==> src/rtl/decode_queue_if.sv <==
// decode_queue_if
//    Bundles the fetch-side push handshake, the issue-side pop handshake, the
//    flush request, the decoded control fields of the head entry and the
//    occupancy count into one connection.
//    Parameter:
//       DEPTH      - queue entries; sets the width of count
//    Modports:
//       slave      - the queue itself (accepts pushes, offers pops)
//       master     - the surrounding pipeline (pushes, pops, flushes)
//    Signals:
//       flush                             - discard all queued entries
//       in_valid/in_ready/in_instr/in_pc  - push handshake and payload
//       out_valid/out_ready/out_instr/out_pc - pop handshake and head payload
//       reg_write, mem_read, mem_write, branch, jump, alu_src, illegal,
//       alu_op[4:0], wb_sel[1:0], pc_sel[1:0] - decode of the head entry
//       count                             - current occupancy
interface decode_queue_if #(
   parameter int DEPTH = 4
);
   localparam int CNT_W = $clog2(DEPTH) + 1;

   logic             flush;
   logic             in_valid;
   logic             in_ready;
   logic [31:0]      in_instr;
   logic [31:0]      in_pc;
   logic             out_valid;
   logic             out_ready;
   logic [31:0]      out_instr;
   logic [31:0]      out_pc;
   logic             reg_write;
   logic             mem_read;
   logic             mem_write;
   logic             branch;
   logic             jump;
   logic             alu_src;
   logic             illegal;
   logic [4:0]       alu_op;
   logic [1:0]       wb_sel;
   logic [1:0]       pc_sel;
   logic [CNT_W-1:0] count;

   modport slave (
      input  flush, in_valid, in_instr, in_pc, out_ready,
      output in_ready, out_valid, out_instr, out_pc,
             reg_write, mem_read, mem_write, branch, jump, alu_src, illegal,
             alu_op, wb_sel, pc_sel, count
   );

   modport master (
      output flush, in_valid, in_instr, in_pc, out_ready,
      input  in_ready, out_valid, out_instr, out_pc,
             reg_write, mem_read, mem_write, branch, jump, alu_src, illegal,
             alu_op, wb_sel, pc_sel, count
   );
endinterface

==> src/rtl/decode_queue.sv <==
// decode_queue
//    Small circular instruction queue between fetch and issue. Entries are
//    pushed with their PC, become visible one cycle later, and the head entry
//    is decoded combinationally into RV32I(+M, +CSR) control fields.
//    Parameters:
//       DEPTH      - queue entries, power of two, >= 2
//       ENABLE_M   - 1: decode RV32M ops, 0: treat them as illegal
//       ENABLE_CSR - 1: SYSTEM funct3!=0 writes back, 0: illegal
//    Ports:
//       clk        - rising-edge clock
//       rst        - synchronous active-high reset
//       q          - decode_queue_if.slave bundle (handshakes, decode, count)
module decode_queue #(
   parameter int DEPTH      = 4,
   parameter int ENABLE_M   = 1,
   parameter int ENABLE_CSR = 1
) (
   input  logic          clk,
   input  logic          rst,
   decode_queue_if.slave q
);
   localparam int PTR_W = $clog2(DEPTH);
   localparam int CNT_W = PTR_W + 1;
   localparam logic [CNT_W-1:0] FULL_CNT = CNT_W'(DEPTH);

   localparam logic [6:0] OPC_LUI      = 7'b0110111;
   localparam logic [6:0] OPC_AUIPC    = 7'b0010111;
   localparam logic [6:0] OPC_JAL      = 7'b1101111;
   localparam logic [6:0] OPC_JALR     = 7'b1100111;
   localparam logic [6:0] OPC_BRANCH   = 7'b1100011;
   localparam logic [6:0] OPC_LOAD     = 7'b0000011;
   localparam logic [6:0] OPC_STORE    = 7'b0100011;
   localparam logic [6:0] OPC_OP_IMM   = 7'b0010011;
   localparam logic [6:0] OPC_OP       = 7'b0110011;
   localparam logic [6:0] OPC_MISC_MEM = 7'b0001111;
   localparam logic [6:0] OPC_SYSTEM   = 7'b1110011;

   localparam logic [4:0] ALU_ADD    = 5'd0;
   localparam logic [4:0] ALU_SUB    = 5'd1;
   localparam logic [4:0] ALU_AND    = 5'd2;
   localparam logic [4:0] ALU_OR     = 5'd3;
   localparam logic [4:0] ALU_XOR    = 5'd4;
   localparam logic [4:0] ALU_SLL    = 5'd5;
   localparam logic [4:0] ALU_SRL    = 5'd6;
   localparam logic [4:0] ALU_SRA    = 5'd7;
   localparam logic [4:0] ALU_SLT    = 5'd8;
   localparam logic [4:0] ALU_SLTU   = 5'd9;
   localparam logic [4:0] ALU_PASS_B = 5'd11;

   localparam logic [1:0] WB_MEM  = 2'd1;
   localparam logic [1:0] WB_PC4  = 2'd2;
   localparam logic [1:0] PC_ALU  = 2'd1;
   localparam logic [1:0] PC_IMM  = 2'd2;

   logic [31:0]      instr_mem [DEPTH];
   logic [31:0]      pc_mem    [DEPTH];
   logic [PTR_W-1:0] rd_ptr;
   logic [PTR_W-1:0] wr_ptr;
   logic [CNT_W-1:0] count_q;

   logic             push;
   logic             pop;
   logic             head_valid;
   logic [31:0]      head_instr;
   logic [6:0]       opcode;
   logic [2:0]       funct3;
   logic [6:0]       funct7;

   logic             dec_reg_write;
   logic             dec_mem_read;
   logic             dec_mem_write;
   logic             dec_branch;
   logic             dec_jump;
   logic             dec_alu_src;
   logic             dec_illegal;
   logic [4:0]       dec_alu_op;
   logic [1:0]       dec_wb_sel;
   logic [1:0]       dec_pc_sel;

   // Handshake qualifiers. rst and flush both close the push side so that a
   // beat offered during those cycles is never accepted. Pop does not need
   // the same gating because the state update ignores it under rst/flush.
   assign head_valid = (count_q != '0);
   assign push       = q.in_valid && q.in_ready;
   assign pop        = head_valid && q.out_ready;

   assign q.in_ready  = !rst && !q.flush && (count_q < FULL_CNT);
   assign q.out_valid = head_valid;
   assign q.count     = count_q;

   assign head_instr  = instr_mem[rd_ptr];
   assign q.out_instr = head_instr;
   assign q.out_pc    = pc_mem[rd_ptr];

   // Pointer and occupancy bookkeeping. Pointers are exactly log2(DEPTH)
   // bits wide, so incrementing them wraps modulo DEPTH for free.
   always_ff @(posedge clk) begin
      if (rst || q.flush) begin
         rd_ptr  <= '0;
         wr_ptr  <= '0;
         count_q <= '0;
      end else begin
         if (push) begin
            wr_ptr <= wr_ptr + 1'b1;
         end
         if (pop) begin
            rd_ptr <= rd_ptr + 1'b1;
         end
         case ({push, pop})
            2'b10:   count_q <= count_q + 1'b1;
            2'b01:   count_q <= count_q - 1'b1;
            default: count_q <= count_q;
         endcase
      end
   end

   // Payload storage needs no reset: an entry is only ever read after it
   // was written, and push is already blocked during rst and flush.
   always_ff @(posedge clk) begin
      if (push) begin
         instr_mem[wr_ptr] <= q.in_instr;
         pc_mem[wr_ptr]    <= q.in_pc;
      end
   end

   assign opcode = head_instr[6:0];
   assign funct3 = head_instr[14:12];
   assign funct7 = head_instr[31:25];

   // Head-entry decoder. Every field starts at the NOP value and each opcode
   // only raises what it needs; an empty queue forces the NOP at the end so
   // stale storage never leaks onto the control outputs.
   always_comb begin
      dec_reg_write = 1'b0;
      dec_mem_read  = 1'b0;
      dec_mem_write = 1'b0;
      dec_branch    = 1'b0;
      dec_jump      = 1'b0;
      dec_alu_src   = 1'b0;
      dec_illegal   = 1'b0;
      dec_alu_op    = ALU_ADD;
      dec_wb_sel    = 2'd0;
      dec_pc_sel    = 2'd0;

      case (opcode)
         OPC_LUI: begin
            dec_reg_write = 1'b1;
            dec_alu_src   = 1'b1;
            dec_alu_op    = ALU_PASS_B;
         end
         OPC_AUIPC: begin
            dec_reg_write = 1'b1;
            dec_alu_src   = 1'b1;
         end
         OPC_JAL: begin
            dec_reg_write = 1'b1;
            dec_jump      = 1'b1;
            dec_wb_sel    = WB_PC4;
            dec_pc_sel    = PC_IMM;
         end
         OPC_JALR: begin
            dec_reg_write = 1'b1;
            dec_jump      = 1'b1;
            dec_alu_src   = 1'b1;
            dec_wb_sel    = WB_PC4;
            dec_pc_sel    = PC_ALU;
         end
         OPC_BRANCH: begin
            case (funct3)
               3'b000, 3'b001: begin
                  dec_branch = 1'b1;
                  dec_alu_op = ALU_SUB;
               end
               3'b100, 3'b101: begin
                  dec_branch = 1'b1;
                  dec_alu_op = ALU_SLT;
               end
               3'b110, 3'b111: begin
                  dec_branch = 1'b1;
                  dec_alu_op = ALU_SLTU;
               end
               default: dec_illegal = 1'b1;
            endcase
         end
         OPC_LOAD: begin
            dec_reg_write = 1'b1;
            dec_mem_read  = 1'b1;
            dec_alu_src   = 1'b1;
            dec_wb_sel    = WB_MEM;
         end
         OPC_STORE: begin
            dec_mem_write = 1'b1;
            dec_alu_src   = 1'b1;
         end
         OPC_OP_IMM: begin
            dec_reg_write = 1'b1;
            dec_alu_src   = 1'b1;
            case (funct3)
               3'b000: dec_alu_op = ALU_ADD;
               3'b001: dec_alu_op = ALU_SLL;
               3'b010: dec_alu_op = ALU_SLT;
               3'b011: dec_alu_op = ALU_SLTU;
               3'b100: dec_alu_op = ALU_XOR;
               3'b101: dec_alu_op = funct7[5] ? ALU_SRA : ALU_SRL;
               3'b110: dec_alu_op = ALU_OR;
               3'b111: dec_alu_op = ALU_AND;
            endcase
         end
         OPC_OP: begin
            if (funct7 == 7'b0000000 || funct7 == 7'b0100000) begin
               dec_reg_write = 1'b1;
               case (funct3)
                  3'b000: dec_alu_op = funct7[5] ? ALU_SUB : ALU_ADD;
                  3'b001: dec_alu_op = ALU_SLL;
                  3'b010: dec_alu_op = ALU_SLT;
                  3'b011: dec_alu_op = ALU_SLTU;
                  3'b100: dec_alu_op = ALU_XOR;
                  3'b101: dec_alu_op = funct7[5] ? ALU_SRA : ALU_SRL;
                  3'b110: dec_alu_op = ALU_OR;
                  3'b111: dec_alu_op = ALU_AND;
               endcase
            end else if (funct7 == 7'b0000001 && ENABLE_M != 0) begin
               // MUL..REMU occupy the upper half of the alu_op space
               dec_reg_write = 1'b1;
               dec_alu_op    = {2'b10, funct3};
            end else begin
               dec_illegal = 1'b1;
            end
         end
         OPC_MISC_MEM: begin
         end
         OPC_SYSTEM: begin
            // funct3==0 is ECALL/EBREAK, handled as a NOP here
            if (funct3 != 3'b000) begin
               if (ENABLE_CSR != 0) begin
                  dec_reg_write = 1'b1;
                  dec_alu_src   = 1'b1;
                  dec_alu_op    = ALU_PASS_B;
               end else begin
                  dec_illegal = 1'b1;
               end
            end
         end
         default: dec_illegal = 1'b1;
      endcase

      if (!head_valid) begin
         dec_reg_write = 1'b0;
         dec_mem_read  = 1'b0;
         dec_mem_write = 1'b0;
         dec_branch    = 1'b0;
         dec_jump      = 1'b0;
         dec_alu_src   = 1'b0;
         dec_illegal   = 1'b0;
         dec_alu_op    = ALU_ADD;
         dec_wb_sel    = 2'd0;
         dec_pc_sel    = 2'd0;
      end
   end

   assign q.reg_write = dec_reg_write;
   assign q.mem_read  = dec_mem_read;
   assign q.mem_write = dec_mem_write;
   assign q.branch    = dec_branch;
   assign q.jump      = dec_jump;
   assign q.alu_src   = dec_alu_src;
   assign q.illegal   = dec_illegal;
   assign q.alu_op    = dec_alu_op;
   assign q.wb_sel    = dec_wb_sel;
   assign q.pc_sel    = dec_pc_sel;
endmodule

==> src/flat_wrapper.sv <==
// flat-port wrapper written by rule: the top's interface ports become plain ports
module decode_queue_flat 
#(
   parameter int DEPTH      = 4,
   parameter int ENABLE_M   = 1,
   parameter int ENABLE_CSR = 1
)
  (clk, rst, q_flush, q_in_valid, q_in_instr, q_in_pc, q_out_ready, q_in_ready, q_out_valid, q_out_instr, q_out_pc, q_reg_write, q_mem_read, q_mem_write, q_branch, q_jump, q_alu_src, q_illegal, q_alu_op, q_wb_sel, q_pc_sel, q_count);
  decode_queue_if #(.DEPTH(DEPTH)) q_i ();
  input  logic clk;
  input  logic rst;
  input wire logic [$bits(q_i.flush)-1:0] q_flush;
  input wire logic [$bits(q_i.in_valid)-1:0] q_in_valid;
  input wire logic [$bits(q_i.in_instr)-1:0] q_in_instr;
  input wire logic [$bits(q_i.in_pc)-1:0] q_in_pc;
  input wire logic [$bits(q_i.out_ready)-1:0] q_out_ready;
  output wire logic [$bits(q_i.in_ready)-1:0] q_in_ready;
  output wire logic [$bits(q_i.out_valid)-1:0] q_out_valid;
  output wire logic [$bits(q_i.out_instr)-1:0] q_out_instr;
  output wire logic [$bits(q_i.out_pc)-1:0] q_out_pc;
  output wire logic [$bits(q_i.reg_write)-1:0] q_reg_write;
  output wire logic [$bits(q_i.mem_read)-1:0] q_mem_read;
  output wire logic [$bits(q_i.mem_write)-1:0] q_mem_write;
  output wire logic [$bits(q_i.branch)-1:0] q_branch;
  output wire logic [$bits(q_i.jump)-1:0] q_jump;
  output wire logic [$bits(q_i.alu_src)-1:0] q_alu_src;
  output wire logic [$bits(q_i.illegal)-1:0] q_illegal;
  output wire logic [$bits(q_i.alu_op)-1:0] q_alu_op;
  output wire logic [$bits(q_i.wb_sel)-1:0] q_wb_sel;
  output wire logic [$bits(q_i.pc_sel)-1:0] q_pc_sel;
  output wire logic [$bits(q_i.count)-1:0] q_count;
  assign q_i.flush = q_flush;
  assign q_i.in_valid = q_in_valid;
  assign q_i.in_instr = q_in_instr;
  assign q_i.in_pc = q_in_pc;
  assign q_i.out_ready = q_out_ready;
  assign q_in_ready = q_i.in_ready;
  assign q_out_valid = q_i.out_valid;
  assign q_out_instr = q_i.out_instr;
  assign q_out_pc = q_i.out_pc;
  assign q_reg_write = q_i.reg_write;
  assign q_mem_read = q_i.mem_read;
  assign q_mem_write = q_i.mem_write;
  assign q_branch = q_i.branch;
  assign q_jump = q_i.jump;
  assign q_alu_src = q_i.alu_src;
  assign q_illegal = q_i.illegal;
  assign q_alu_op = q_i.alu_op;
  assign q_wb_sel = q_i.wb_sel;
  assign q_pc_sel = q_i.pc_sel;
  assign q_count = q_i.count;
  decode_queue #(.DEPTH(DEPTH), .ENABLE_M(ENABLE_M), .ENABLE_CSR(ENABLE_CSR)) u_core (.clk(clk), .rst(rst), .q(q_i));
endmodule
==> config.mk <==
export PLATFORM = ihp-sg13g2
export DESIGN_NAME = decode_queue_flat
export DESIGN_NICKNAME = d
export VERILOG_FILES = /design/src/rtl/decode_queue_if.sv /design/src/rtl/decode_queue.sv /design/src/flat_wrapper.sv
export SDC_FILE = /design/constraint.sdc
export NUM_CORES = 1
export LEC_CHECK = 0
export ABC_CLOCK_PERIOD_IN_PS = 2000
export BUFFER_PORTS_ARGS = -buffer_cell sg13g2_buf_4
export CORE_UTILIZATION = 50
export DETAILED_ROUTE_END_ITERATION = 8
export HOLD_SLACK_MARGIN = 0.08
export PLACE_DENSITY_LB_ADDON = 0.15
export REMOVE_ABC_BUFFERS = 1
export SETUP_SLACK_MARGIN = 0.15
export SYNTH_ARGS = -nofsm -noshare
export SYNTH_HDL_FRONTEND = slang
export SYNTH_SLANG_ARGS = --single-unit
==> constraint.sdc <==
create_clock -name clk -period 2 [get_ports clk]
set_input_delay 0.4 -clock clk [delete_from_list [all_inputs] [get_ports clk]]
set_output_delay 0.4 -clock clk [all_outputs]
set_load 0.01 [all_outputs]
==> ihp-sg13g2_excerpts/config.mk <==
# From ihp-sg13g2/config.mk (excerpt)
# The design's config.mk overrides what is set with ?=.
export DONT_USE_CELLS += \
sg13g2_lgcp_1 \
sg13g2_sighold \
sg13g2_slgcp_1 \
sg13g2_dfrbp_2
export IO_PLACER_V ?= Metal2
export IO_PLACER_H ?= Metal3
export MIN_ROUTING_LAYER    ?= Metal2
export MAX_ROUTING_LAYER    ?= Metal5
==> ihp-sg13g2_excerpts/tech.lef <==
# From ihp-sg13g2/lef/sg13g2_tech.lef (excerpt)
LAYER Metal2
  TYPE ROUTING ;
  DIRECTION VERTICAL ;
  PITCH 0.48 ;
  WIDTH 0.20 ;
END Metal2
LAYER Metal3
  TYPE ROUTING ;
  DIRECTION HORIZONTAL ;
  PITCH 0.42 ;
  WIDTH 0.20 ;
END Metal3
LAYER Metal4
  TYPE ROUTING ;
  DIRECTION VERTICAL ;
  PITCH 0.48 ;
  WIDTH 0.20 ;
END Metal4
LAYER Metal5
  TYPE ROUTING ;
  DIRECTION HORIZONTAL ;
  PITCH 0.42 ;
  WIDTH 0.20 ;
END Metal5
# From ihp-sg13g2/lef/sg13g2_stdcell.lef (excerpt)
SITE CoreSite
  CLASS CORE ;
  SIZE 0.48 BY 3.78 ;
END CoreSite
==> ihp-sg13g2_excerpts/setRC.tcl <==
# From ihp-sg13g2/setRC.tcl (excerpt)
# kohm/um and pF/um, for estimates until the routed wires are extracted.
set_layer_rc -layer Metal2 -resistance 2.53519E-03 -capacitance 1.69121E-04
set_layer_rc -layer Metal3 -resistance 1.54329E-03 -capacitance 1.82832E-04
set_layer_rc -layer Metal4 -resistance 6.31424E-04 -capacitance 1.66454E-04
set_layer_rc -layer Metal5 -resistance 6.84051E-04 -capacitance 8.57431E-05
set_wire_rc -signal -resistance 2.07259E-03 -capacitance 1.73072E-04
set_wire_rc -clock -resistance 2.48603E-03 -capacitance 1.44812E-04
==> ihp-sg13g2_excerpts/cells.lib <==
/* Parts of the Liberty data used for synthesis and timing (excerpt, values as in the source).
   Cells: for some kinds of gate, the type with the most instances after synthesis of run 1. It also
   covers part of the worst setup path after layout of run 1. Delay tables are given for some arcs
   of that path. Of an arc's conditions, only those that set its delay on the path are kept. Other
   cells, attributes and tables are omitted. */
/* ihp-sg13g2/lib/sg13g2_stdcell_typ_1p20V_25C.lib */
library (sg13g2_stdcell_typ_1p20V_25C) {
  delay_model : table_lookup;
  capacitive_load_unit (1,pf);
  leakage_power_unit : "1pW";
  time_unit : "1ns";
  voltage_unit : "1V";
  nom_temperature : 25;
  nom_voltage : 1.2;
  operating_conditions (sg13g2_stdcell_typ_1p20V_25C) {
    process : 1;
    temperature : 25;
    voltage : 1.2;
  }
  lu_table_template (TIMING_DELAY_7x7ds1) {
    variable_1 : input_net_transition;
    variable_2 : total_output_net_capacitance;
  }
  cell (sg13g2_buf_2) {
    area : 9.072;
    cell_leakage_power : 181.545;
    pin (X) {
      direction : "output";
      function : "A";
    }
    pin (A) {
      direction : "input";
      capacitance : 0.00261926;
      rise_capacitance : 0.002663;
      fall_capacitance : 0.00257552;
    }
  }
  cell (sg13g2_dfrbpq_1) {
    area : 48.9888;
    cell_leakage_power : 510.516;
    pin (Q) {
      direction : "output";
      function : "IQ";
    }
    pin (CLK) {
      direction : "input";
      capacitance : 0.00276968;
      rise_capacitance : 0.00296935;
      fall_capacitance : 0.00253673;
    }
    pin (D) {
      direction : "input";
      capacitance : 0.00141962;
      rise_capacitance : 0.00140953;
      fall_capacitance : 0.00142972;
    }
    pin (RESET_B) {
      direction : "input";
      capacitance : 0.00508666;
      rise_capacitance : 0.00509659;
      fall_capacitance : 0.00507838;
    }
    ff (IQ,IQN) {
      clear : "RESET_B'";
      clocked_on : "CLK";
      next_state : "D";
    }
  }
  cell (sg13g2_dfrbpq_2) {
    area : 50.8032;
    pin (Q) {
      direction : "output";
      function : "IQ";
      timing () {
        related_pin : "CLK";
        timing_sense : non_unate;
        timing_type : rising_edge;
        cell_fall (TIMING_DELAY_7x7ds1) {
          index_1 ("0.0186, 0.0966, 0.174, 0.3294, 0.6408, 1.263, 2.5074");
          index_2 ("0.001, 0.0468, 0.078, 0.1296, 0.216, 0.36, 0.6");
          values ( \
            "0.166796, 0.229169, 0.264228, 0.321604, 0.417295, 0.576601, 0.841756", \
            "0.204373, 0.266674, 0.301771, 0.359087, 0.454836, 0.614001, 0.879566", \
            "0.229688, 0.291984, 0.327085, 0.384473, 0.480137, 0.639458, 0.904642", \
            "0.266348, 0.328652, 0.363775, 0.42114, 0.516847, 0.676008, 0.941281", \
            "0.317347, 0.379652, 0.414753, 0.472102, 0.567793, 0.727, 0.992259", \
            "0.386113, 0.448498, 0.483598, 0.540978, 0.636648, 0.795895, 1.06114", \
            "0.47277, 0.535037, 0.570129, 0.627507, 0.723248, 0.882508, 1.14765" \
          );
        }
      }
    }
    pin (CLK) {
      direction : "input";
      capacitance : 0.00277906;
      rise_capacitance : 0.00297907;
      fall_capacitance : 0.00254571;
    }
    pin (D) {
      direction : "input";
      capacitance : 0.00142328;
      rise_capacitance : 0.00141333;
      fall_capacitance : 0.00143324;
    }
    pin (RESET_B) {
      direction : "input";
      capacitance : 0.00513072;
      rise_capacitance : 0.00514108;
      fall_capacitance : 0.00512209;
    }
    ff (IQ,IQN) {
      clear : "RESET_B'";
      clocked_on : "CLK";
      next_state : "D";
    }
  }
  cell (sg13g2_mux2_1) {
    area : 18.144;
    cell_leakage_power : 246.339;
    pin (X) {
      direction : "output";
      function : "(!S*A0)+(S*A1)";
    }
    pin (A0) {
      direction : "input";
      capacitance : 0.00278055;
      rise_capacitance : 0.00282301;
      fall_capacitance : 0.00273808;
    }
    pin (A1) {
      direction : "input";
      capacitance : 0.00288461;
      rise_capacitance : 0.0029269;
      fall_capacitance : 0.00284232;
    }
    pin (S) {
      direction : "input";
      capacitance : 0.00505031;
      rise_capacitance : 0.00509659;
      fall_capacitance : 0.00500403;
    }
  }
  cell (sg13g2_mux4_1) {
    area : 38.1024;
    pin (X) {
      direction : "output";
      function : "(A0*(!S0*!S1))+(A1*(S0*!S1))+(A2*(!S0*S1))+(A3*(S0*S1))";
      timing () {
        related_pin : "S0";
        timing_sense : negative_unate;
        timing_type : combinational;
        when : "(A2 * !A3 * S1)";
        cell_rise (TIMING_DELAY_7x7ds1) {
          index_1 ("0.0186, 0.0966, 0.174, 0.3294, 0.6408, 1.263, 2.5074");
          index_2 ("0.001, 0.0234, 0.039, 0.0648, 0.108, 0.18, 0.3");
          values ( \
            "0.175779, 0.256402, 0.301511, 0.373926, 0.494211, 0.694209, 1.02728", \
            "0.21308, 0.294029, 0.338883, 0.411314, 0.532334, 0.731548, 1.06431", \
            "0.238237, 0.318773, 0.363891, 0.436381, 0.556708, 0.756573, 1.09035", \
            "0.275811, 0.356416, 0.401294, 0.473722, 0.594029, 0.793962, 1.12679", \
            "0.329027, 0.40965, 0.454814, 0.527097, 0.647316, 0.847113, 1.1798", \
            "0.400326, 0.482234, 0.526959, 0.59931, 0.719753, 0.919616, 1.25221", \
            "0.490342, 0.573973, 0.618512, 0.691125, 0.811876, 1.01172, 1.34459" \
          );
        }
      }
    }
    pin (A0) {
      direction : "input";
      capacitance : 0.0027824;
      rise_capacitance : 0.00282588;
      fall_capacitance : 0.00273892;
    }
    pin (A1) {
      direction : "input";
      capacitance : 0.00275974;
      rise_capacitance : 0.00280055;
      fall_capacitance : 0.00271894;
    }
    pin (A2) {
      direction : "input";
      capacitance : 0.00278105;
      rise_capacitance : 0.0028228;
      fall_capacitance : 0.0027393;
    }
    pin (A3) {
      direction : "input";
      capacitance : 0.00284281;
      rise_capacitance : 0.00288339;
      fall_capacitance : 0.00280222;
    }
    pin (S0) {
      direction : "input";
      capacitance : 0.00824878;
      rise_capacitance : 0.00983066;
      fall_capacitance : 0.0066669;
    }
    pin (S1) {
      direction : "input";
      capacitance : 0.00501805;
      rise_capacitance : 0.0050733;
      fall_capacitance : 0.0049628;
    }
  }
}
After elaboration in Yosys (flattened, before gate mapping)
Memory sizes are Yosys's and may differ from the RTL's. A register that Yosys moved wholly into a read port is not among the register bits.
Cells that the tools add are included.

storage, ports and cells
  flip-flop bits (word level) = 7
  memory bits (writable) = 256
  input bits = 69
  output and inout bits = 85
  word-level logic and storage cells = 95
  memories = 2

operators by class
  add/subtract/negate cells = 4
  order comparisons = 1
  equality and inequality tests = 22
  mux-type cells = 42
  reduce and logical (&&, ||, !) cells = 21

memories
  name              depth  bits a word  rd ports  clocked after Yosys merged registers in  wr ports  RTL line            text
  u_core.instr_mem  4      32           1         1                                        1         decode_queue.sv:55  logic [31:0] instr_mem [DEPTH];
  u_core.pc_mem     4      32           1         1                                        1         decode_queue.sv:56  logic [31:0] pc_mem [DEPTH];

operator list
  operator               count
  $pmux W5 S8            2
  $eq A7 B6 Y1 const B   4
  $eq A7 B7 Y1 const B   4
  $pmux W5 S5            1
  $mux W1                22
  $reduce_or A6 Y1       3
  $mux W5                3
  $eq A7 B5 Y1 const B   2
  $eq A3 B3 Y1 const B   4
  $mux W2                6
  $pmux W4 S3            1
  $reduce_or A9 Y1       1
  $pmux W2 S2            2
  $reduce_or A2 Y1       4
  $eq A7 B1 Y1 const B   1
  $eq A7 B2 Y1 const B   1
  $eq A7 B4 Y1 const B   1
  $logic_not A7 Y1       1
  $eq A3 B2 Y1 const B   2
  $pmux W1 S3            2
  $pmux W3 S2            1
  $reduce_bool A3 Y1     2
  $add A2 B1 Y2 const B  2
  $logic_and A1 B1 Y1    4
  12 further kinds       14

Longest topological paths before layout
Gate-level depths: netlist of run 1.

  depth in word-level cells = 6
  depth in mapped cells = 9
  mapped depth without buffers = 6

Least setup slack after synthesis of run 1
No wires, ideal clock.

  path kind = register -> output
  start = register (tool-made name)
  end = output q_alu_op[0]
  data arrival time = 1.355 ns
  required time = 1.600 ns
  setup slack = 0.245 ns
  stages on the path, launching flop included = 9
  buffers on the path = 2
  path through = dfrbpq_1 buf_16 buf_8 mux4_1 nor4_1 nor2b_2 nor2b_1 a221oi_1 a21oi_1

RTL lines
  item       RTL line            text
  to (decl)  flat_wrapper.sv:28  output wire logic [$bits(q_i.alu_op)-1:0] q_alu_op;

Use of the excerpt's cells after synthesis of run 1
instances and area
  library cell                   count  area of all instances (um^2)
  dfrbpq_1                       265    12982.0
  mux2_1                         256    4644.9
  mux4_1                         64     2438.6
  buf_2                          32     290.3
  types not in the excerpt (30)  146    1416.9
  all cells                      763    21772.7

Slew, load and delay along the final worst setup path of run 1
With extracted wires. A load is pins plus wire; the timer also models wire resistance, so a delay can differ from the table's value at that load.

launch
  path kind = register -> output
  launch clock arrival = 0.2981 ns

arc by arc
  library cell  timing arc  edges         wire delay to the input (ns)  input transition (ns)  fanout  load (pF)  arc delay (ns)  arrival at the output (ns)
  dfrbpq_2      CLK -> Q    rise -> fall  0.0000                        0.0254                 2       0.0280     0.2066          0.5047
  buf_16        A -> X      fall -> fall  0.0002                        0.0552                 8       0.1058     0.0986          0.6035
  buf_16        A -> X      fall -> fall  0.0026                        0.0358                 2       0.0117     0.0732          0.6793
  mux4_1        S0 -> X     fall -> rise  0.0001                        0.0188                 6       0.0354     0.2906          0.9700
  buf_1         A -> X      rise -> rise  0.0008                        0.1561                 2       0.0058     0.1134          1.0842
  buf_1         A -> X      rise -> rise  0.0000                        0.0378                 1       0.0061     0.0729          1.1572
  buf_1         A -> X      rise -> rise  0.0001                        0.0346                 1       0.0084     0.0782          1.2355
  buf_1         A -> X      rise -> rise  0.0002                        0.0433                 1       0.0040     0.0690          1.3047
  buf_1         A -> X      rise -> rise  0.0000                        0.0268                 1       0.0060     0.0678          1.3724
  buf_1         A -> X      rise -> rise  0.0001                        0.0336                 1       0.0052     0.0685          1.4410
  buf_1         A -> X      rise -> rise  0.0001                        0.0310                 1       0.0058     0.0692          1.5103
  buf_1         A -> X      rise -> rise  0.0001                        0.0332                 1       0.0106     0.0840          1.5944
  buf_2         A -> X      rise -> rise  0.0002                        0.0517                 1       0.0123     0.0892          1.6838
  buf_8         A -> X      rise -> rise  0.0002                        0.0367                 1       0.0166     0.0707          1.7547

end of the path
  data arrival time = 1.7553 ns
  required time = 1.6000 ns
  setup slack = -0.1553 ns

==> impl_metrics.ini, run 1 <==
[status]
status = complete, but fails checks
violations = setup timing

[critical_path]
cp-start-kind = register
cp-end-kind = output port
crit_type = register to output port
crit_path_cell_trace = buf_16 -> buf_16 -> mux4_1 -> buf_1 -> buf_1 -> buf_1 -> buf_1 -> buf_1 -> buf_1 -> buf_1 -> buf_1 -> buf_2 -> buf_8
cp-endpoint = q_out_instr[5]
crit_required_ns = 1.60
cpMaxStageDelayCell = mux4_1
path_max_fanout = 8
arrival_ns = 1.76
r2r_slack_ns = 0.58
reg2reg_to = u_core.instr_mem[0][18]
reg2reg_depth = 7
path_common_cell = buf_1
reg2reg_from = u_core.q.count[2]
critPathMaxStageDelay_ns = 0.29

[worst_hold_path]
min_path_type = primary input to register

[cells_and_area]
nFillCells = 1770
antenna_cells = 0
multiInputGateArea_um2 = 8339
final_nets = 1378
final_layout_size_suffix_gt1_frac = 0.2122
syn_to_final_growth_pct = 33.68
seq_area_um2 = 12980

[timing]
setup_viol = 15
worst_pin_slew_ns = 0.3020
drv_fanout = 0
post-route-period-util = 1.078
hold_viol = 0
maxSlewViolCount = 0
clock_skew_ns = 0.005231
fmax_mhz = 464.0
holdWs_ns = 0.3015
fin_ws_ns = -0.1553
period_minus_slack_ns = 2.155
slew_headroom = 0.8796
rsz0062_at_grt = true

[floorplanning]
fp.dieArea_um2 = 59380
start_util = 0.5120
fp-row-count = 54
die_w_um = 243.7
n_tap_cell = 0
num_io_pins = 154
core_area_um2 = 42520
die_h_um = 243.7

[synth]
synth.cell_area_um2 = 21770
synth_top_cell_by_area = dfrbpq_1
yosys_register_bits = 265
syn_area_per_cell_um2 = 28.54
syn_inst = 763
yosys_warnings = 1
synth.most_common_cell = dfrbpq_1
yosysSeqAreaShare = 0.5963
ys.flop_type = dfrbpq_1
synthTopCellsByArea = dfrbpq_1, mux2_1, mux4_1
yosysTopAreaCellShare = 0.5963
yosys.cell_types.count = 34
synth_common_cells = dfrbpq_1, mux2_1, mux4_1

[placement]
dp.final_hpwl_um = 28260
gp_congestion = 0.5030
io_buffers = 153

[global_route]
grt_pass1_vias = 8296
grt_util_all_layers = 0.08334
overflow = 0
grt_first_pass_wirelength_um = 58180
grt_max_degree = 9
antenna_found_initial = 0

[clocking]
clk_pin_slew_ns = 0.03
ctsRootBufferMaster = buf_8
htree_levels = 3
cts_tree = built
clock_sinks = 265
cts_inserted_buffers = 43
clock_latency_ns = 0.30
cts_hold_buf = 0
cts_buffer_depth = 3

[pwr]
ir_drop_mv = 11.70
finalPower_mw = 14.78
powerDensity_nw_per_um2 = 507.8
power.leakage_nw = 1096

[route]
ant_nets = 0
drt_iter0_drc = 296
wl_um = 37850
wire_per_inst_um = 28.78
firstDrtPassIters = 4
avgViaCountPerCell = 5.542
drc_errors = 0
vias = 7288

[job]
cap_violations = 0
[cells by family (layout without fill, tap and decap cells)]
| logic type | after synthesis | count (layout) | synth area share |
|---|---|---|---|
| AO/OA/AOI/OAI | 22 | 22 | 0.01091 |
| XOR/XNOR | 5 | 5 | 0.003333 |
| buffers and inverters | 60 | 348 | 0.02550 |
| flip-flops | 265 | 265 | 0.5963 |
| multiplexers | 320 | 320 | 0.3253 |
| other | 1 | 265 | 0.0003333 |
| AND/OR/NAND/NOR | 90 | 90 | 0.03833 |
[report_power, final]
part,switching (mW),total [mW],internal [mW]
Clock,1.60,4.89,3.30
Sequential,0.222,8.24,8.02
Combinational,0.620,1.65,1.02
[worst min path at each step]
| stage | slack (ns) | depth (start not counted) | to | start |
|---|---|---|---|---|
| after global routing | 0.26 | 2 | u_core.pc_mem[1][14] | q_in_pc[14] |
| after CTS | 0.27 | 2 | u_core.instr_mem[3][21] | q_in_instr[21] |
| after global placement | 0.31 | 1 | u_core.pc_mem[0][9] | u_core.pc_mem[0][9] |
| final | 0.30 | 2 | u_core.instr_mem[3][21] | q_in_instr[21] |
| after floorplan | 0.30 | 1 | u_core.instr_mem[1][0] | u_core.instr_mem[1][0] |
| after detailed placement | 0.31 | 1 | u_core.instr_mem[2][7] | u_core.instr_mem[2][7] |
[area by class of cell]
cell class                      count  area share
Sequential cell                   265      0.4461
Multi-Input combinational cell    437      0.2865
Timing Repair Buffer              293      0.1292
Clock buffer                       50     0.07119
Tie cell                          265     0.06608
Inverter                            4   0.0008104
Clock inverter                      1   0.0001870
[cells in the final DEF, fill, tap and decap left out, types with 14 or more instances in the layout]
master    Yosys  routed
buf_1        20      89
buf_16        1      46
buf_2        32      27
buf_4         2     156
buf_8         1      25
dfrbpq_1    265     264
mux2_1      256     256
mux4_1       64      64
nor2_1       17      14
tiehi         1     265
[critical path, delay by kind of cell (launching register included)]
kind / cells / cell delay (ns)
buffers and inverters: 12 / 0.95
DFF: 1 / 0.21
muxes: 1 / 0.29
[layer usage]
| metal | wire length [um] | part of all wire | track usage | up-vias |
|---|---|---|---|---|
| Metal1 | - | - | - | 3950 |
| Metal2 | 19850 | 0.52 | 0.1928 | 3274 |
| Metal3 | 17570 | 0.46 | 0.1446 | 64 |
| Metal4 | 425 | 0.011 | 0 | 0 |
| Metal5 | 0 | 0 | 0 | - |
[registers in the layout, summed over array words and instances (netlist names), named ones only]
register,count
u_core.rd_ptr,2
u_core.q.count,3
u_core.wr_ptr,2
u_core.pc_mem,128
u_core.instr_mem,128
[stage by stage]
stage	instances	TNS (ns)	instance area (um^2)	util	worst slack, ns
floorplan	971	-466.64	23160	-	-2.254
global placement	1222	0	26200	0.6161	0.06350
detailed placement	1222	0	26200	0.6161	0.03484
CTS	1304	-0.9458	28870	0.6789	-0.1067
global route	1315	-2.918	29110	0.6845	-0.2870
finish	1315	-1.040	29110	0.6845	-0.1553
[timing repair]
action / CTS / global route
gates resized for setup: 62 / 21
cloned: 0 / 0
setup buffers: 31 / 11
pin swaps: 17 / 11
setup endpoints to repair: 48 / 42
(Power assumes the default switching activity.)
==> inputs of run 2 (changes only) <==
CTS_BUF_LIST = sg13g2_buf_16   (was unset)
==> run 2 against run 1 <==
  * The flow still finishes with violations (setup timing)
  * Maximum frequency up 3.2%
  * Sequential cell count unchanged
  * Combinational power down 3%
  * Cell count down 0.91%
  * Utilization about the same
  * Clock power up 8.0%
  * Worst setup slack better by 0.067 ns
  * Largest cell class unchanged
  * Highest routed layer unchanged
==> impl_metrics.ini, run 2 (synthesis gave the netlist of run 1 again) <==
[clocking]
htree_levels = 3
clock_latency_ns = 0.26
cts_inserted_buffers = 43
cts_buffer_depth = 3
cts_tree = built
ctsRootBufferMaster = buf_16
clock_sinks = 265
cts_hold_buf = 0
clk_pin_slew_ns = 0.02

[critical_path]
reg2reg_depth = 7
cp-end-kind = output port
path_max_fanout = 8
reg2reg_from = u_core.q.count[2]
path_common_cell = buf_8
critPathMaxStageDelay_ns = 0.27
reg2reg_to = u_core.instr_mem[0][18]
cpMaxStageDelayCell = mux4_1
crit_buf_inv = 4
arrival_ns = 1.69
cp-start-kind = register
crit_required_ns = 1.60
critPathTopFamily = buffers and inverters
r2r_slack_ns = 0.58
crit_path_cell_trace = buf_16 -> buf_8 -> mux4_1 -> buf_2 -> nor2b_2 -> nor3_1 -> a221oi_1 -> a21oi_2 -> buf_8
crit_type = register to output port

[pwr]
powerDensity_nw_per_um2 = 520.0
clkPwrFrac = 0.349
pwr-share-seq = 0.545
power.leakage_nw = 1096
ir_drop_mv = 8.449
p_sw_frac = 0.1636
p_switching_mw = 2.476
comb_power_share = 0.106
p_int_mw = 12.65

[floorplanning]
core_area_um2 = 42520
die_h_um = 243.7
die_w_um = 243.7
num_io_pins = 154
n_tap_cell = 0
fp-row-count = 54
fp.dieArea_um2 = 59380
start_util = 0.5120

[timing]
drv_fanout = 0
maxSlewViolCount = 0
hold_viol = 0
period_minus_slack_ns = 2.088
worst_pin_slew_ns = 0.2980
slew_headroom = 0.8812
finalSetupTns_ns = -0.4657
clock_skew_ns = 0.005351
fin_ws_ns = -0.08800
fmax_mhz = 478.9
rsz0062_at_grt = true
post-route-period-util = 1.044
setup_viol = 11

[cells_and_area]
syn_to_final_growth_pct = 33.63
final_cell_mix = tiehi, dfrbpq_1, mux2_1, buf_4, buf_1
final_common_cell = tiehi
final_layout_size_suffix_gt1_frac = 0.2111
final_nets = 1366
fin_util = 0.6842
nFillCells = 1777
design_area_um2 = 29100
antenna_cells = 0

[global_route]
antenna_found_initial = 0
grt_util_all_layers = 0.08314
grt_pass1_vias = 8257
grt_first_pass_wirelength_um = 57900
overflow = 0
grt_max_degree = 9

[route]
drt_iter0_drc = 306
wl_um = 37720
ant_nets = 0
wire_per_inst_um = 28.95
firstDrtPassIters = 4
drc_errors = 0
vias = 7246
avgViaCountPerCell = 5.561

[status]
status = complete, but fails checks
violations = setup timing

[placement]
io_buffers = 153
dpl_worst_slack_ns = 0.03484
gp_congestion = 0.5030
dp.final_hpwl_um = 28260
placed_area_um2 = 26200

[worst_hold_path]
min_path_cells = 1
hold_end = u_core.pc_mem[1][8]
min_from = u_core.pc_mem[1][8]
min_path_type = register to register

[job]
cap_violations = 0
## run 2: worst max path at each step
| stage | end | slack [ns] | cells after the start |
|---|---|---|---|
| after detailed placement | q_alu_op[0] | 0.03 | 9 |
| after global placement | q_out_pc[8] | 0.06 | 6 |
| after global routing | q_reg_write | -0.23 | 10 |
| final | q_alu_op[0] | -0.09 | 9 |
| after CTS | q_reg_write | -0.09 | 10 |
| after floorplan | u_core.instr_mem[0][0] | -2.25 | 4 |
## run 2: power by group through the flow
stage                     combinational, mW  clock (mW)  sequential, mW
final                                  1.60        5.28            8.25
after detailed placement               1.53           0            8.30
after floorplan                       0.937           0            8.21
after global routing                   1.73        5.51            8.30
after CTS                              1.59        5.32            8.25
after global placement                 1.51           0            8.29
## run 2: metal layers
| layer | vias up | GRT usage | wire (um) |
|---|---|---|---|
| Metal1 | 3922 | - | - |
| Metal2 | 3270 | 0.1953 | 19990 |
| Metal3 | 54 | 0.1420 | 17500 |
| Metal4 | 0 | 0 | 233 |
| Metal5 | - | 0 | 0 |
## run 2: repair_timing
item                                    CTS  global route
resized for setup                        48            25
pin swaps                                11            19
endpoints found under the setup margin   45            39
setup buffers                            18            12
## run 2: cell type report
cell class	instances	area, um^2	area share
inverters	4	23.59	0.0008107
repair buffers	281	3574	0.1228
clock buffers	50	2268	0.07795
clock inverters	1	5.443	0.0001871
tie cells	265	1923	0.06610
flip-flops and latches	265	12980	0.4462
multi-input cells	437	8317	0.2859
## run 2: stage by stage
stage	hold slack, ns	std cells	total power, mW
2_1_floorplan	0.2992	971	9.152
3_5_place_dp	0.3094	1222	9.832
6_report	0.3131	1303	15.13
5_1_grt	0.3026	1303	15.54
3_3_place_gp	0.3077	1222	9.805
4_1_cts	0.3047	1291	15.16
==> inputs of run 3 (changes only) <==
SKIP_CTS_REPAIR_TIMING = 1   (was unset)
==> run 3 against run 2 <==
  * The flow still finishes with violations (setup timing)
  * Sequential share of layout area rose by 0.18 points
  * Critical path depth up 1
  * Clock skew about the same
  * Register-to-register slack about the same
  * Clock power barely moved
  * Cell count decreased by 0.69%
  * Global-route usage decreased by 0.062 points
  * Maximum frequency down 1.7%
  * Worst setup slack lost 0.035 ns
  * Via count is 1.1% lower
  * Cell area is 0.40% lower
  * Count of clock-buffer cells in the layout unchanged
  * Largest cell class unchanged
  * Highest routed layer unchanged
==> impl_metrics.ini, run 3 (synthesis gave the netlist of run 1 again) <==
[status]
status = complete, but fails checks
violations = setup timing

[pwr]
ir_drop_mv = 8.449
power.leakage_nw = 1097
powerDensity_nw_per_um2 = 521.9

[worst_hold_path]
hold_end = u_core.pc_mem[1][8]
min_from = u_core.pc_mem[1][8]
min_path_type = register to register
min_path_cells = 1

[timing]
maxSlewViolCount = 0
drv_fanout = 0
clock_skew_ns = 0.005280
hold_viol = 0
fin_ws_ns = -0.1233
post-route-period-util = 1.062
slew_headroom = 0.8520
holdWs_ns = 0.3130
period_minus_slack_ns = 2.123
fmax_mhz = 471.0
worst_pin_slew_ns = 0.3711
setup_viol = 12
rsz0062_at_grt = true

[placement]
gp_congestion = 0.5030
dp.final_hpwl_um = 28260
io_buffers = 153
placed_area_um2 = 26200

[route]
drc_errors = 0
ant_nets = 0
routedLengthmetal2_um = 20000
vias = 7166
firstDrtPassIters = 4
wire_per_inst_um = 29.09
wl_um = 37640
avgViaCountPerCell = 5.538
routed.top_layer = Metal4
routed-wl-metal4_um = 229
drt_iter0_drc = 294
metal3_length_um = 17410

[floorplanning]
die_h_um = 243.7
start_util = 0.5120
core_area_um2 = 42520
num_io_pins = 154
fp-row-count = 54
fp.dieArea_um2 = 59380
die_w_um = 243.7
n_tap_cell = 0

[critical_path]
r2r_slack_ns = 0.58
critPathMaxStageDelay_ns = 0.25
reg2reg_from = u_core.q.count[2]
critPathTopFamily = buffers and inverters
cpMaxStageDelayCell = mux4_1
crit_path_cell_trace = buf_16 -> buf_16 -> mux4_1 -> buf_1 -> nand2b_1 -> o21ai_1 -> and4_1 -> a221oi_1 -> a21oi_2 -> buf_8
arrival_ns = 1.72
path_common_cell = buf_16
reg2reg_to = u_core.instr_mem[0][18]
cp-start-kind = register
crit_required_ns = 1.60
crit_type = register to output port
cp-end-kind = output port
crit_buf_inv = 4
path_max_fanout = 8
reg2reg_depth = 7

[clocking]
cts_inserted_buffers = 43
clock_sinks = 265
htree_levels = 3
ctsRootBufferMaster = buf_16
cts_buffer_depth = 3
clk_pin_slew_ns = 0.02
clock_latency_ns = 0.26
cts_tree = built

[global_route]
overflow = 0
antenna_found_initial = 0
grt_pass1_vias = 8171
grt_first_pass_wirelength_um = 57390
grt_max_degree = 9
grt_util_all_layers = 0.08253

[cells_and_area]
antenna_cells = 0
final_nets = 1357
syn_to_final_growth_pct = 33.10
fin_util = 0.6815
final_common_cell = tiehi
design_area_um2 = 28980
final_cell_mix = tiehi, dfrbpq_1, mux2_1, buf_4, buf_1
final_layout_size_suffix_gt1_frac = 0.2048

[job]
cap_violations = 0
## run 3: cell count changes in the layout (fill, tap and decap cells not counted)
cell	before	now
nand2b_1	11	10
and2_2	0	1
and2_1	5	4
nor3_1	3	4
nor2_2	5	3
nand2b_2	0	1
buf_4	154	157
nor3_2	6	5
buf_2	32	23
nor2_1	13	15
buf_8	15	12
## run 3: worst reg2reg max path, stage delays in order, from the launching register on
cell and delay [ns]:
dfrbpq_1 0.23, nor2b_1 0.10, nand2b_1 0.11, nor3_1 0.15, buf_1 0.13, buf_2 0.16, buf_2 0.21, mux2_1 0.21
## run 3: worst max path at each step
| stage | endpoint | slack (ns) | depth (start not counted) |
|---|---|---|---|
| final | q_alu_op[0] | -0.12 | 10 |
| after global routing | q_alu_op[1] | -0.26 | 11 |
| after CTS | q_alu_op[0] | -0.29 | 9 |
| after detailed placement | q_alu_op[0] | 0.03 | 9 |
| after global placement | q_out_pc[8] | 0.06 | 6 |
| after floorplan | u_core.instr_mem[0][0] | -2.25 | 4 |
## run 3: stage by stage
| stage | cells | TNS [ns] | setup WS (ns) | total power [mW] |
|---|---|---|---|---|
| after floorplan | 971 | -466.64 | -2.254 | 9.152 |
| after global placement | 1222 | 0 | 0.06350 | 9.805 |
| after detailed placement | 1222 | 0 | 0.03484 | 9.832 |
| after CTS | 1273 | -5.008 | -0.2908 | 15.12 |
| after global routing | 1294 | -2.829 | -0.2648 | 15.54 |
| final | 1294 | -0.6817 | -0.1233 | 15.13 |
## run 3: layout make-up
| type | instances | area [um^2] |
|---|---|---|
| sequential | 265 | 12980 |
| inverter | 4 | 23.59 |
| fill | 1794 | 13540 |
| timing repair buffer | 272 | 3466 |
| multi-input combinational | 437 | 8310 |
| clock inverter | 1 | 5.443 |
| tie | 265 | 1923 |
| clock buffer | 50 | 2268 |
## run 3: where the power goes
group / switching, mW / total, mW / internal (mW)
Clock: 1.65 / 5.28 / 3.63
Combinational: 0.601 / 1.60 / 0.995
Sequential: 0.224 / 8.25 / 8.02
Total: 2.47 / 15.1 / 12.7
## run 3: metal layers
layer   track usage  vias up
Metal1            -     3904
Metal2       0.1931     3208
Metal3       0.1415       54
Metal4            0        0
Metal5            0        -
